File: src/rtl/hazard_stall_if.sv
// Hazard/sequencing bundle between the pipeline and hazard_stall_ctrl.
// The master side is the pipeline; the slave side is the controller.
interface hazard_stall_if #(
   parameter int CNT_W = 16
);
   logic             IDEXMemRead;
   logic [4:0]       IDEXRegisterRt;
   logic [4:0]       IFIDRegisterRs;
   logic [4:0]       IFIDRegisterRt;
   logic             IFIDUsesRt;
   logic             branchTaken;
   logic             IDEXMdStart;
   logic             pcWrite;
   logic             IFIDWrite;
   logic             IFIDFlush;
   logic             IDEXWrite;
   logic             IDEXBubble;
   logic             EXMEMBubble;
   logic             mdBusy;
   logic             hiloWrite;
   logic [CNT_W-1:0] stallCount;

   modport master (
      output IDEXMemRead, IDEXRegisterRt, IFIDRegisterRs, IFIDRegisterRt,
             IFIDUsesRt, branchTaken, IDEXMdStart,
      input  pcWrite, IFIDWrite, IFIDFlush, IDEXWrite, IDEXBubble,
             EXMEMBubble, mdBusy, hiloWrite, stallCount
   );

   modport slave (
      input  IDEXMemRead, IDEXRegisterRt, IFIDRegisterRs, IFIDRegisterRt,
             IFIDUsesRt, branchTaken, IDEXMdStart,
      output pcWrite, IFIDWrite, IFIDFlush, IDEXWrite, IDEXBubble,
             EXMEMBubble, mdBusy, hiloWrite, stallCount
   );
endinterface

File: src/rtl/hazard_stall_ctrl.sv
// Load-use stall, branch flush and mult/div front-end freeze for the 5-stage MIPS core.
// Outputs are combinational from the IDLE/BUSY state, the latency counter and the hazard inputs.
module hazard_stall_ctrl #(
   parameter int MD_LAT = 4,
   parameter int CNT_W  = 16
) (
   input  logic         clk,
   input  logic         rst,
   hazard_stall_if.slave hz
);

   typedef enum logic {IDLE, BUSY} state_t;

   localparam logic [3:0] MD_INIT = 4'(MD_LAT - 2);

   state_t           state;
   logic [3:0]       cnt;
   logic [CNT_W-1:0] stall_count;

   logic freeze;
   logic load_use;
   logic pc_write;
   logic ifid_write;
   logic ifid_flush;
   logic idex_write;
   logic idex_bubble;
   logic exmem_bubble;
   logic hilo_write;

   function automatic logic [CNT_W-1:0] sat_inc(input logic [CNT_W-1:0] v);
      return (&v) ? v : v + {{(CNT_W-1){1'b0}}, 1'b1};
   endfunction

   // Everything is masked while rst is held so the pipeline runs freely out of reset.
   always_comb begin
      freeze = !rst && (((state == IDLE) && hz.IDEXMdStart) ||
                        ((state == BUSY) && (cnt != 4'd0)));
      load_use = !rst && hz.IDEXMemRead && (hz.IDEXRegisterRt != 5'd0) &&
                 ((hz.IDEXRegisterRt == hz.IFIDRegisterRs) ||
                  (hz.IFIDUsesRt && (hz.IDEXRegisterRt == hz.IFIDRegisterRt)));
      hilo_write   = !rst && (state == BUSY) && (cnt == 4'd0);
      pc_write     = 1'b1;
      ifid_write   = 1'b1;
      idex_write   = 1'b1;
      ifid_flush   = 1'b0;
      idex_bubble  = 1'b0;
      exmem_bubble = 1'b0;
      if (freeze) begin
         pc_write     = 1'b0;
         ifid_write   = 1'b0;
         idex_write   = 1'b0;
         exmem_bubble = 1'b1;
      end else if (load_use) begin
         // A taken branch in the stalled ID slot is re-evaluated next cycle.
         pc_write    = 1'b0;
         ifid_write  = 1'b0;
         idex_bubble = 1'b1;
      end else if (hz.branchTaken && !rst) begin
         ifid_flush = 1'b1;
      end
   end

   always_ff @(posedge clk or posedge rst) begin
      if (rst) begin
         state       <= IDLE;
         cnt         <= 4'd0;
         stall_count <= '0;
      end else begin
         if (state == IDLE) begin
            if (hz.IDEXMdStart) begin
               state <= BUSY;
               cnt   <= MD_INIT;
            end
         end else if (cnt != 4'd0) begin
            cnt <= cnt - 4'd1;
         end else begin
            state <= IDLE;
         end
         if (!pc_write)
            stall_count <= sat_inc(stall_count);
      end
   end

   assign hz.pcWrite     = pc_write;
   assign hz.IFIDWrite   = ifid_write;
   assign hz.IFIDFlush   = ifid_flush;
   assign hz.IDEXWrite   = idex_write;
   assign hz.IDEXBubble  = idex_bubble;
   assign hz.EXMEMBubble = exmem_bubble;
   assign hz.mdBusy      = (state == BUSY);
   assign hz.hiloWrite   = hilo_write;
   assign hz.stallCount  = stall_count;

endmodule

File: src/flat_wrapper.sv
// flat-port wrapper written by rule: the top's interface ports become plain ports
module hazard_stall_ctrl_flat 
#(
   parameter int MD_LAT = 4,
   parameter int CNT_W  = 16
)
  (clk, rst, hz_IDEXMemRead, hz_IDEXRegisterRt, hz_IFIDRegisterRs, hz_IFIDRegisterRt, hz_IFIDUsesRt, hz_branchTaken, hz_IDEXMdStart, hz_pcWrite, hz_IFIDWrite, hz_IFIDFlush, hz_IDEXWrite, hz_IDEXBubble, hz_EXMEMBubble, hz_mdBusy, hz_hiloWrite, hz_stallCount);
  hazard_stall_if #(.CNT_W(CNT_W)) hz_i ();
  input  logic clk;
  input  logic rst;
  input wire logic [$bits(hz_i.IDEXMemRead)-1:0] hz_IDEXMemRead;
  input wire logic [$bits(hz_i.IDEXRegisterRt)-1:0] hz_IDEXRegisterRt;
  input wire logic [$bits(hz_i.IFIDRegisterRs)-1:0] hz_IFIDRegisterRs;
  input wire logic [$bits(hz_i.IFIDRegisterRt)-1:0] hz_IFIDRegisterRt;
  input wire logic [$bits(hz_i.IFIDUsesRt)-1:0] hz_IFIDUsesRt;
  input wire logic [$bits(hz_i.branchTaken)-1:0] hz_branchTaken;
  input wire logic [$bits(hz_i.IDEXMdStart)-1:0] hz_IDEXMdStart;
  output wire logic [$bits(hz_i.pcWrite)-1:0] hz_pcWrite;
  output wire logic [$bits(hz_i.IFIDWrite)-1:0] hz_IFIDWrite;
  output wire logic [$bits(hz_i.IFIDFlush)-1:0] hz_IFIDFlush;
  output wire logic [$bits(hz_i.IDEXWrite)-1:0] hz_IDEXWrite;
  output wire logic [$bits(hz_i.IDEXBubble)-1:0] hz_IDEXBubble;
  output wire logic [$bits(hz_i.EXMEMBubble)-1:0] hz_EXMEMBubble;
  output wire logic [$bits(hz_i.mdBusy)-1:0] hz_mdBusy;
  output wire logic [$bits(hz_i.hiloWrite)-1:0] hz_hiloWrite;
  output wire logic [$bits(hz_i.stallCount)-1:0] hz_stallCount;
  assign hz_i.IDEXMemRead = hz_IDEXMemRead;
  assign hz_i.IDEXRegisterRt = hz_IDEXRegisterRt;
  assign hz_i.IFIDRegisterRs = hz_IFIDRegisterRs;
  assign hz_i.IFIDRegisterRt = hz_IFIDRegisterRt;
  assign hz_i.IFIDUsesRt = hz_IFIDUsesRt;
  assign hz_i.branchTaken = hz_branchTaken;
  assign hz_i.IDEXMdStart = hz_IDEXMdStart;
  assign hz_pcWrite = hz_i.pcWrite;
  assign hz_IFIDWrite = hz_i.IFIDWrite;
  assign hz_IFIDFlush = hz_i.IFIDFlush;
  assign hz_IDEXWrite = hz_i.IDEXWrite;
  assign hz_IDEXBubble = hz_i.IDEXBubble;
  assign hz_EXMEMBubble = hz_i.EXMEMBubble;
  assign hz_mdBusy = hz_i.mdBusy;
  assign hz_hiloWrite = hz_i.hiloWrite;
  assign hz_stallCount = hz_i.stallCount;
  hazard_stall_ctrl #(.MD_LAT(MD_LAT), .CNT_W(CNT_W)) u_core (.clk(clk), .rst(rst), .hz(hz_i));
endmodule
File: config.mk
export PLATFORM = ihp-sg13g2
export DESIGN_NAME = hazard_stall_ctrl_flat
export DESIGN_NICKNAME = d
export VERILOG_FILES = /design/src/rtl/hazard_stall_if.sv /design/src/rtl/hazard_stall_ctrl.sv /design/src/flat_wrapper.sv
export SDC_FILE = /design/constraint.sdc
export NUM_CORES = 1
export LEC_CHECK = 0
export BUFFER_PORTS_ARGS = -buffer_cell sg13g2_buf_4
export CAP_MARGIN = 20
export CELL_PAD_IN_SITES_DETAIL_PLACEMENT = 1
export CELL_PAD_IN_SITES_GLOBAL_PLACEMENT = 1
export CORE_AREA = 18 18 93 103
export CTS_CLUSTER_SIZE = 6
export DETAILED_ROUTE_END_ITERATION = 10
export DIE_AREA = 0 0 111 121
export MAX_ROUTING_LAYER = Metal4
export PLACE_DENSITY_LB_ADDON = 0.1
export SYNTH_ARGS = -nofsm -noshare
export SYNTH_HDL_FRONTEND = slang
export SYNTH_SLANG_ARGS = --single-unit
export TNS_END_PERCENT = 20
File: constraint.sdc
create_clock -name clk -period 1.6 [get_ports clk]
set_input_delay 0.32 -clock clk [delete_from_list [all_inputs] [get_ports clk]]
set_output_delay 0.32 -clock clk [all_outputs]
set_load 0.05 [all_outputs]
==> flow_metrics.py, run 1 <==
metrics = {
    "yosys": {
        "synthMuxAreaShare_pct": 1.748,
        "synth-simple-area-share_pct": 25.00,
        "syn_nets": 138,
        "synth_commonest_cells": "dfrbpq_1, xnor2_1, nand3_1",
        "synth.avg_cell_area_um2": 17.74,
        "synth_cell_type_count": 25,
        "synth_seq_area_share_pct": 49.56,
        "ys_warn_count": 1,
        "synth_compound_area_share_pct": 2.968,
        "yosysTopAreaCellShare_pct": 49.56,
        "syn-cell-area_mm2": 0.002076,
        "synth_comb_area_leader": "simple AND/OR/NAND/NOR gates",
        "synth-xor-area-share_pct": 16.08,
        "synth_flop_cell": "dfrbpq_1",
        "yosysMostFrequentCell": "dfrbpq_1",
        "synth_area_leader_cell": "dfrbpq_1",
        "synth.area.top_cells": "dfrbpq_1, xnor2_1, xor2_1, nand3_1, nand4_1",
        "ys_ff_latch": 21,
        "syn-instance-count": 117,
    },
    "min_path": {
        "hold_path_class": "flop to flop",
    },
    "sta": {
        "drv_fanout": 0,
        "final_max_slew_viol_count": 0,
        "max_slew.worst_pin.slew_ps": 233.1,
        "fin_crit_sh_pct": 96.76,
        "hold_viol": 0,
        "skew_ps": 4.877,
        "setup_tns_ps": 0,
        "holdWs_ps": 300.8,
        "fin_crit_ps": 1548,
        "timing.slew.headroom_pct": 90.70,
        "fmax_mhz": 646.0,
        "finalSetupViolCount": 0,
    },
    "power": {
        "combPwrFrac_pct": 38.5,
        "p_switching_w": 0.0006181,
        "powerDensity_mw_per_mm2": 642.4,
        "seqPwrFrac_pct": 48.6,
        "power_frac_clock_pct": 12.8,
        "internal_power_w": 0.001273,
        "power.leakage_nw": 207.3,
        "p_sw_share_pct": 32.68,
        "peakVddDrop_uv": 9878,
    },
    "drt": {
        "wl_per_cell_um": 26.76,
        "dr.pass1.iters": 4,
        "wirelength_um": 4870,
        "ant_nets": 0,
        "num_vias": 1001,
        "vias_per_cell": 5.500,
        "drtIter0Drc": 38,
        "drcViolationCount": 0,
    },
    "finish": {
        "fin_util_pct": 47.60,
        "regArea_mm2": 0.001031,
        "finalInstanceArea_mm2": 0.002945,
        "drive_gt1_share_pct": 34.62,
        "layout.nets": 202,
        "multi_input_area_um2": 983.4,
        "syn2layout_area_growth_pct": 41.87,
        "n_antenna_cell": 0,
        "nFillCells": 424,
    },
    "cts": {
        "clk_latency_ps": 190,
        "htree_levels": 2,
        "clockBufferDepth": 2,
        "clk_pin_slew_ps": 50,
        "clock-sinks": 21,
        "root_buffer": "buf_4",
        "postCtsHoldBufs": 0,
        "cts_tree": "done",
        "cts_buffers": 5,
    },
    "setup_path": {
        "crit_type": "input pin to output pin",
        "path_max_fanout": 3,
        "cp_top_family": "buffers and inverters",
        "slowest_delay_ps": 160,
        "end_kind": "output pin",
        "required_ps": 1280,
        "startpoint_type": "input pin",
        "arrival_ps": 1230,
        "crit_slowest_cell": "nor4_1",
        "path_cells": "buf_4, xor2_1, nor4_1, a22oi_1, o21ai_1, buf_2, inv_8, and3_2, buf_8",
        "crit_buf_inv": 4,
    },
    "floorplan": {
        "coreArea_mm2": 0.006187,
        "initial_utilization_pct": 33.55,
        "fp.dieW_um": 111,
        "rows": 22,
        "die_h_um": 121,
        "ios": 45,
        "die_area_mm2": 0.01343,
        "tap_cells": 0,
    },
    "global_routing": {
        "grt.overflow.total": 0,
        "grt_max_degree": 9,
        "antenna_found_initial": 0,
        "grt_usage_pct": 7.560,
        "grt_pass1_vias": 1162,
        "grt_first_pass_wirelength_um": 7596,
    },
    "outcome": {
        "status": "completed",
    },
    "placed_design": {
        "place_area_mm2": 0.002774,
        "hpwl_um": 3903,
        "portBuffers": 44,
        "place_congestion": 0.7603,
    },
    "job": {
        "max_cap_violations": 0,
    },
}
## power by group through the flow
stage | registers [W] | clock network (W) | logic, W
final | 0.000920 | 0.000243 | 0.000729
after detailed placement | 0.000932 | 0 | 0.000692
after global routing | 0.000932 | 0.000272 | 0.000784
after global placement | 0.000926 | 0 | 0.000681
after CTS | 0.000926 | 0.000250 | 0.000709
after floorplan | 0.00105 | 0 | 0.000320
## layout make-up
cell class,count,share of cell area [%]
sequential,21,35.00
clock inverter,3,0.5545
timing repair buffer,62,26.86
clock buffer,5,2.465
inverter,6,1.725
multi-input combinational,85,33.39
## state kept, by name (all words and copies together) (netlist names)
signal,count
u_core.cnt,4
u_core.hz.stallCount,16
u_core.hz.mdBusy,1
## what timing repair did
action / 4_1_cts / 5_1_grt
setup buffers: 1 / 6
pin swaps: 1 / 5
endpoints found under the setup margin: 1 / 9
cloned: 0 / 0
resized for setup: 2 / 3
## path summary, 6_finish.rpt
kind                            cells past startpoint                    start  slack (ps)                       end
min in group asynchronous                           3                      rst         580             u_core.cnt[1]
worst min-delay path                                1  u_core.hz.stallCount[3]         300   u_core.hz.stallCount[3]
worst min register to register                      1  u_core.hz.stallCount[3]         300   u_core.hz.stallCount[3]
worst max register to register                      7  u_core.hz.stallCount[2]         150  u_core.hz.stallCount[12]
worst max-delay path                                9     hz_IDEXRegisterRt[0]          50              hz_IFIDFlush
max in group asynchronous                           4                      rst         720   u_core.hz.stallCount[6]
## through the flow
step           setup WS [ps]  total power [W]  cells
2_1_floorplan         -144.6         0.001368    117
3_3_place_gp           41.85         0.001607    167
3_5_place_dp           24.47         0.001624    167
4_1_cts                18.42         0.001886    176
5_1_grt               -21.80         0.001988    182
6_report               51.89         0.001892    182
## routing by layer
metal | wire length [um] | GRT usage [%] | up-vias
Metal1 | - | - | 551
Metal2 | 2728 | 13.76 | 448
Metal3 | 2138 | 8.544 | 2
Metal4 | 2 | 0 | 0
Metal5 | 0 | - | -
## logic make-up after synthesis
logic type,count (synthesis)
AO/OA/AOI/OAI,6
XOR/XNOR,23
buffers and inverters,11
flip-flops,21
multiplexers,2
AND/OR/NAND/NOR,54
## cell usage in the layout, fill, tap and decap left out, types with 3 or more instances in the layout
cell       n
nand2b_1   3
nand4_1    8
buf_1     14
dfrbpq_1  20
inv_1      7
nor2_1     4
nand3_1   11
o21ai_1    3
and2_1     5
xor2_1     9
buf_4     49
nand2_1    4
xnor2_1   14
and4_1     3
nor3_1     3
buf_2      3
No activity file was read; power rests on OpenSTA's default activity.
==> run 2: changes to the inputs <==
--- a/config.mk
+++ b/config.mk
@@ -15,6 +15,7 @@
 export DIE_AREA = 0 0 111 121
 export MAX_ROUTING_LAYER = Metal4
 export PLACE_DENSITY_LB_ADDON = 0.1
+export RECOVER_POWER = 100
 export SYNTH_ARGS = -nofsm -noshare
 export SYNTH_HDL_FRONTEND = slang
 export SYNTH_SLANG_ARGS = --single-unit
==> flow_metrics.py, run 2 (synthesized netlist as in run 1, its figures left out) <==
metrics = {
    "outcome": {
        "status": "completed",
    },
    "floorplan": {
        "rows": 22,
        "ios": 45,
        "die_area_mm2": 0.01343,
        "initial_utilization_pct": 33.55,
        "die_h_um": 121,
        "tap_cells": 0,
        "fp.dieW_um": 111,
        "coreArea_mm2": 0.006187,
    },
    "min_path": {
        "hold_path_class": "flop to flop",
    },
    "finish": {
        "layout.nets": 202,
        "syn2layout_area_growth_pct": 34.70,
        "largest_register_ffs": 16,
        "layout_common_cells": "buf_1, buf_4, dfrbpq_1",
        "final_common_cell": "buf_1",
        "drive_gt1_share_pct": 22.53,
        "n_antenna_cell": 0,
        "nFillCells": 439,
        "fin_util_pct": 45.19,
    },
    "drt": {
        "vias_per_cell": 5.533,
        "wl_per_cell_um": 26.63,
        "drcViolationCount": 0,
        "wirelength_um": 4846,
        "dr.pass1.iters": 4,
        "drtIter0Drc": 39,
        "ant_nets": 0,
        "num_vias": 1007,
    },
    "placed_design": {
        "hpwl_um": 3903,
        "dp_slack_ps": 24.47,
        "place_congestion": 0.7603,
        "portBuffers": 44,
    },
    "sta": {
        "fin_crit_sh_pct": 96.75,
        "skew_ps": 5.535,
        "finalSetupViolCount": 0,
        "fmax_mhz": 646.0,
        "setup_slack_ps": 52.01,
        "fin_crit_ps": 1548,
        "timing.slew.headroom_pct": 90.60,
        "max_slew.worst_pin.slew_ps": 235.7,
        "hold_viol": 0,
        "drv_fanout": 0,
        "final_max_slew_viol_count": 0,
    },
    "cts": {
        "clk_pin_slew_ps": 50,
        "postCtsHoldBufs": 0,
        "cts_buffers": 5,
        "htree_levels": 2,
        "clockBufferDepth": 2,
        "cts_tree": "done",
        "clk_latency_ps": 190,
        "root_buffer": "buf_4",
        "clock-sinks": 21,
    },
    "setup_path": {
        "path_cells": "buf_4, xor2_1, nor4_1, a22oi_1, o21ai_1, buf_2, inv_8, and3_2, buf_8",
        "end_kind": "output pin",
        "required_ps": 1280,
        "slowest_delay_ps": 160,
        "path_max_fanout": 3,
        "startpoint_type": "input pin",
        "crit_slowest_cell": "nor4_1",
        "arrival_ps": 1230,
        "crit_type": "input pin to output pin",
    },
    "power": {
        "powerDensity_mw_per_mm2": 651.7,
        "p_sw_share_pct": 33.64,
        "power.leakage_nw": 211.2,
        "p_switching_w": 0.0006129,
        "combPwrFrac_pct": 36.3,
        "power_frac_clock_pct": 13.3,
        "peakVddDrop_uv": 10600,
        "internal_power_w": 0.001209,
        "seqPwrFrac_pct": 50.4,
    },
    "global_routing": {
        "grt_pass1_vias": 1162,
        "grt_max_degree": 9,
        "grt.overflow.total": 0,
        "grt_first_pass_wirelength_um": 7596,
        "grt_usage_pct": 7.560,
        "antenna_found_initial": 0,
    },
    "job": {
        "max_cap_violations": 0,
    },
}
run 2: worst max-delay path: cells and delay by family:
family	cells	cell delay, ps
XOR/XNOR	1	100
buffers and inverters	4	320
AO/OA/AOI/OAI	2	220
AND/OR/NAND/NOR	2	250
run 2: power groups by stage:
stage	Sequential [W]	Combinational (W)	Clock, W
floorplan	0.00105	0.000320	0
global placement	0.000926	0.000681	0
detailed placement	0.000932	0.000692	0
CTS	0.000926	0.000709	0.000250
global route	0.000929	0.000716	0.000272
finish	0.000918	0.000661	0.000243
run 2: path summary, 6_finish.rpt:
path | start | to | cells past startpoint | slack (ps)
worst max-delay path | hz_IDEXRegisterRt[0] | hz_IFIDFlush | 9 | 50
worst min-delay path | u_core.hz.stallCount[3] | u_core.hz.stallCount[3] | 1 | 290
worst max register to register | u_core.hz.stallCount[2] | u_core.hz.stallCount[6] | 7 | 150
worst min register to register | u_core.hz.stallCount[3] | u_core.hz.stallCount[3] | 1 | 290
max in group asynchronous | rst | u_core.hz.stallCount[6] | 4 | 690
min in group asynchronous | rst | u_core.cnt[1] | 3 | 610
run 2: metal layers:
metal	wire length (um)	GRT usage (%)	up-vias
Metal4	39	0	0
Metal5	0	-	-
Metal3	2151	8.544	6
Metal2	2655	13.76	450
Metal1	-	-	551
run 2: per-stage QoR:
step | TNS [ps] | hold slack (ps) | cells | instance area (um^2) | total power, W
3_5_place_dp | 0 | 292.4 | 167 | 2774 | 0.001624
6_report | 0 | 294.8 | 182 | 2796 | 0.001822
2_1_floorplan | -339.7 | 295.9 | 117 | 2130 | 0.001368
4_1_cts | 0 | 305.4 | 176 | 2883 | 0.001886
5_1_grt | -21.81 | 317.2 | 182 | 2796 | 0.001917
3_3_place_gp | 0 | 284.5 | 167 | 2774 | 0.001607
run 2: final cells by class:
class                           instances  area [um^2]  share of cell area [%]
Sequential cell                        21         1031                   36.86
Clock buffer                            5        72.58                   2.596
Timing Repair Buffer                   62        642.3                   22.97
Multi-Input combinational cell         85        983.4                   35.17
Clock inverter                          3        16.33                  0.5840
Inverter                                6        50.80                   1.817
run 2: what timing repair did:
| action | 4_1_cts | 5_1_grt |
|---|---|---|
| setup buffers | 1 | 6 |
| setup endpoints to repair | 1 | 9 |
| cloned | 0 | 0 |
| pin swaps | 1 | 5 |
| resized for setup | 2 | 3 |
==> run 3: changes to the inputs <==
==> constraint.sdc (replaced) <==
create_clock -name clk -period 1.29 [get_ports clk]
set_input_delay 0.258 -clock clk [delete_from_list [all_inputs] [get_ports clk]]
set_output_delay 0.258 -clock clk [all_outputs]
set_load 0.05 [all_outputs]
==> flow_metrics.py, run 3 (synthesized netlist as in run 1, its figures left out) <==
metrics = {
    "outcome": {
        "status": "finished, violations left",
        "failed_checks": "negative setup slack",
    },
    "setup_path": {
        "slowest_delay_ps": 140,
        "reg2reg_depth": 11,
        "path_max_fanout": 3,
        "required_ps": 1030,
        "r2r_start": "u_core.hz.mdBusy",
        "crit_slowest_cell": "nor4_2",
        "cpMostUsedCell": "buf_8",
        "path_cells": "buf_4, xor2_1, nor4_2, a22oi_1, o21ai_1, buf_8, inv_8, buf_1, buf_8",
        "reg2reg_setup_slack_ps": -20,
        "cp_top_family": "buffers and inverters",
        "arrival_ps": 1150,
        "crit_buf_inv": 5,
        "startpoint_type": "input pin",
        "r2r_end": "u_core.hz.stallCount[13]",
        "crit_type": "input pin to output pin",
        "end_kind": "output pin",
    },
    "min_path": {
        "holdPathEnd": "u_core.cnt[1]",
        "hold_start": "hz_IDEXMdStart",
        "whs_path_depth": 3,
        "hold_path_class": "input pin to flop",
    },
    "finish": {
        "nFillCells": 449,
        "fin_util_pct": 49.00,
        "finalInstanceArea_mm2": 0.003032,
        "syn2layout_area_growth_pct": 46.07,
        "layout.nets": 220,
        "drive_gt1_share_pct": 26.00,
        "largest_register_ffs": 16,
        "n_antenna_cell": 0,
        "final_common_cell": "buf_1",
        "layout_common_cells": "buf_1, buf_4, dfrbpq_1",
    },
    "power": {
        "powerDensity_mw_per_mm2": 795.9,
        "peakVddDrop_uv": 5356,
        "power.leakage_nw": 194.7,
        "power_w": 0.002413,
    },
    "global_routing": {
        "grt_max_degree": 9,
        "antenna_found_initial": 0,
        "grt_usage_pct": 7.944,
        "grt_first_pass_wirelength_um": 8222,
        "grt_pass1_vias": 1243,
        "grt.overflow.total": 0,
    },
    "floorplan": {
        "fp.dieW_um": 111,
        "die_h_um": 121,
        "die_area_mm2": 0.01343,
        "rows": 22,
        "initial_utilization_pct": 33.55,
        "tap_cells": 0,
        "coreArea_mm2": 0.006187,
        "ios": 45,
    },
    "cts": {
        "postCtsHoldBufs": 0,
        "htree_levels": 2,
        "clk_pin_slew_ps": 40,
        "cts_tree": "done",
        "cts_buffers": 5,
        "root_buffer": "buf_4",
        "clk_latency_ps": 190,
        "clock-sinks": 21,
        "clockBufferDepth": 2,
    },
    "drt": {
        "num_vias": 1055,
        "dr.pass1.iters": 2,
        "vias_per_cell": 5.275,
        "wirelength_um": 5013,
        "drtIter0Drc": 41,
        "wl_per_cell_um": 25.07,
        "ant_nets": 0,
        "drcViolationCount": 0,
    },
    "sta": {
        "hold_viol": 0,
        "fmax_mhz": 709.7,
        "final_max_slew_viol_count": 0,
        "max_slew.worst_pin.slew_ps": 227.5,
        "rsz0062_at_grt": "yes",
        "setup_slack_ps": -119.1,
        "finalSetupViolCount": 9,
        "fin_crit_sh_pct": 109.2,
        "holdWs_ps": 284.9,
        "drv_fanout": 0,
        "skew_ps": 7.165,
        "timing.slew.headroom_pct": 90.93,
        "fin_crit_ps": 1409,
    },
    "placed_design": {
        "hpwl_um": 4046,
        "place_area_mm2": 0.002923,
        "dp_slack_ps": -206.3,
        "portBuffers": 44,
        "place_congestion": 0.7440,
    },
    "job": {
        "max_cap_violations": 0,
    },
}
==> run 3: report_power, final <==
group          total, W  switching [W]  internal [W]
Clock          0.000298       0.000148      0.000150
Combinational   0.00101       0.000596      0.000409
Sequential      0.00111      0.0000465       0.00106
==> run 3: tightest hold or removal path, delay by kind of cell <==
| kind | cells | cell delay (ps) |
|---|---|---|
| simple gates | 2 | 110 |
| buf+inv | 1 | 60 |
==> run 3: stage by stage <==
step                      cells  TNS [ps]
final                       200    -493.5
after global routing        200     -1842
after CTS                   201    -600.2
after detailed placement    182     -2264
after global placement      182     -1805
after floorplan             117     -5547
==> run 3: worst max-delay path by stage <==
stage	depth (start not counted)	from	to	slack, ps
2_1_floorplan	10	u_core.hz.mdBusy	hz_IFIDFlush	-390
3_3_place_gp	9	hz_IDEXRegisterRt[0]	u_core.hz.stallCount[13]	-150
3_5_place_dp	9	hz_IDEXRegisterRt[4]	u_core.hz.stallCount[3]	-210
4_1_cts	10	u_core.hz.mdBusy	hz_IFIDFlush	-140
5_1_grt	10	u_core.hz.mdBusy	hz_IFIDFlush	-190
6_report	9	hz_IDEXRegisterRt[4]	hz_pcWrite	-120
==> run 3: layout make-up <==
type,instances,area [um^2],share of cell area (%)
Timing Repair Buffer,80,870.9,28.73
Clock inverter,3,16.33,0.5386
Clock buffer,5,72.58,2.394
Multi-Input combinational cell,85,990.7,32.68
Inverter,6,50.80,1.676
Sequential cell,21,1031,33.99
==> run 3: per-layer routing <==
metal | track usage (%) | routed length (um) | vias to the layer above
Metal2 | 14.95 | 2839 | 469
Metal3 | 8.624 | 2173 | 0
Metal1 | - | - | 586
Metal4 | 0 | 0 | 0
Metal5 | - | 0 | -
==> run 3: repair_timing <==
action	in CTS	in global routing
setup buffers	11	0
pin swaps	11	6
resized for setup	6	6
setup endpoints to repair	16	21
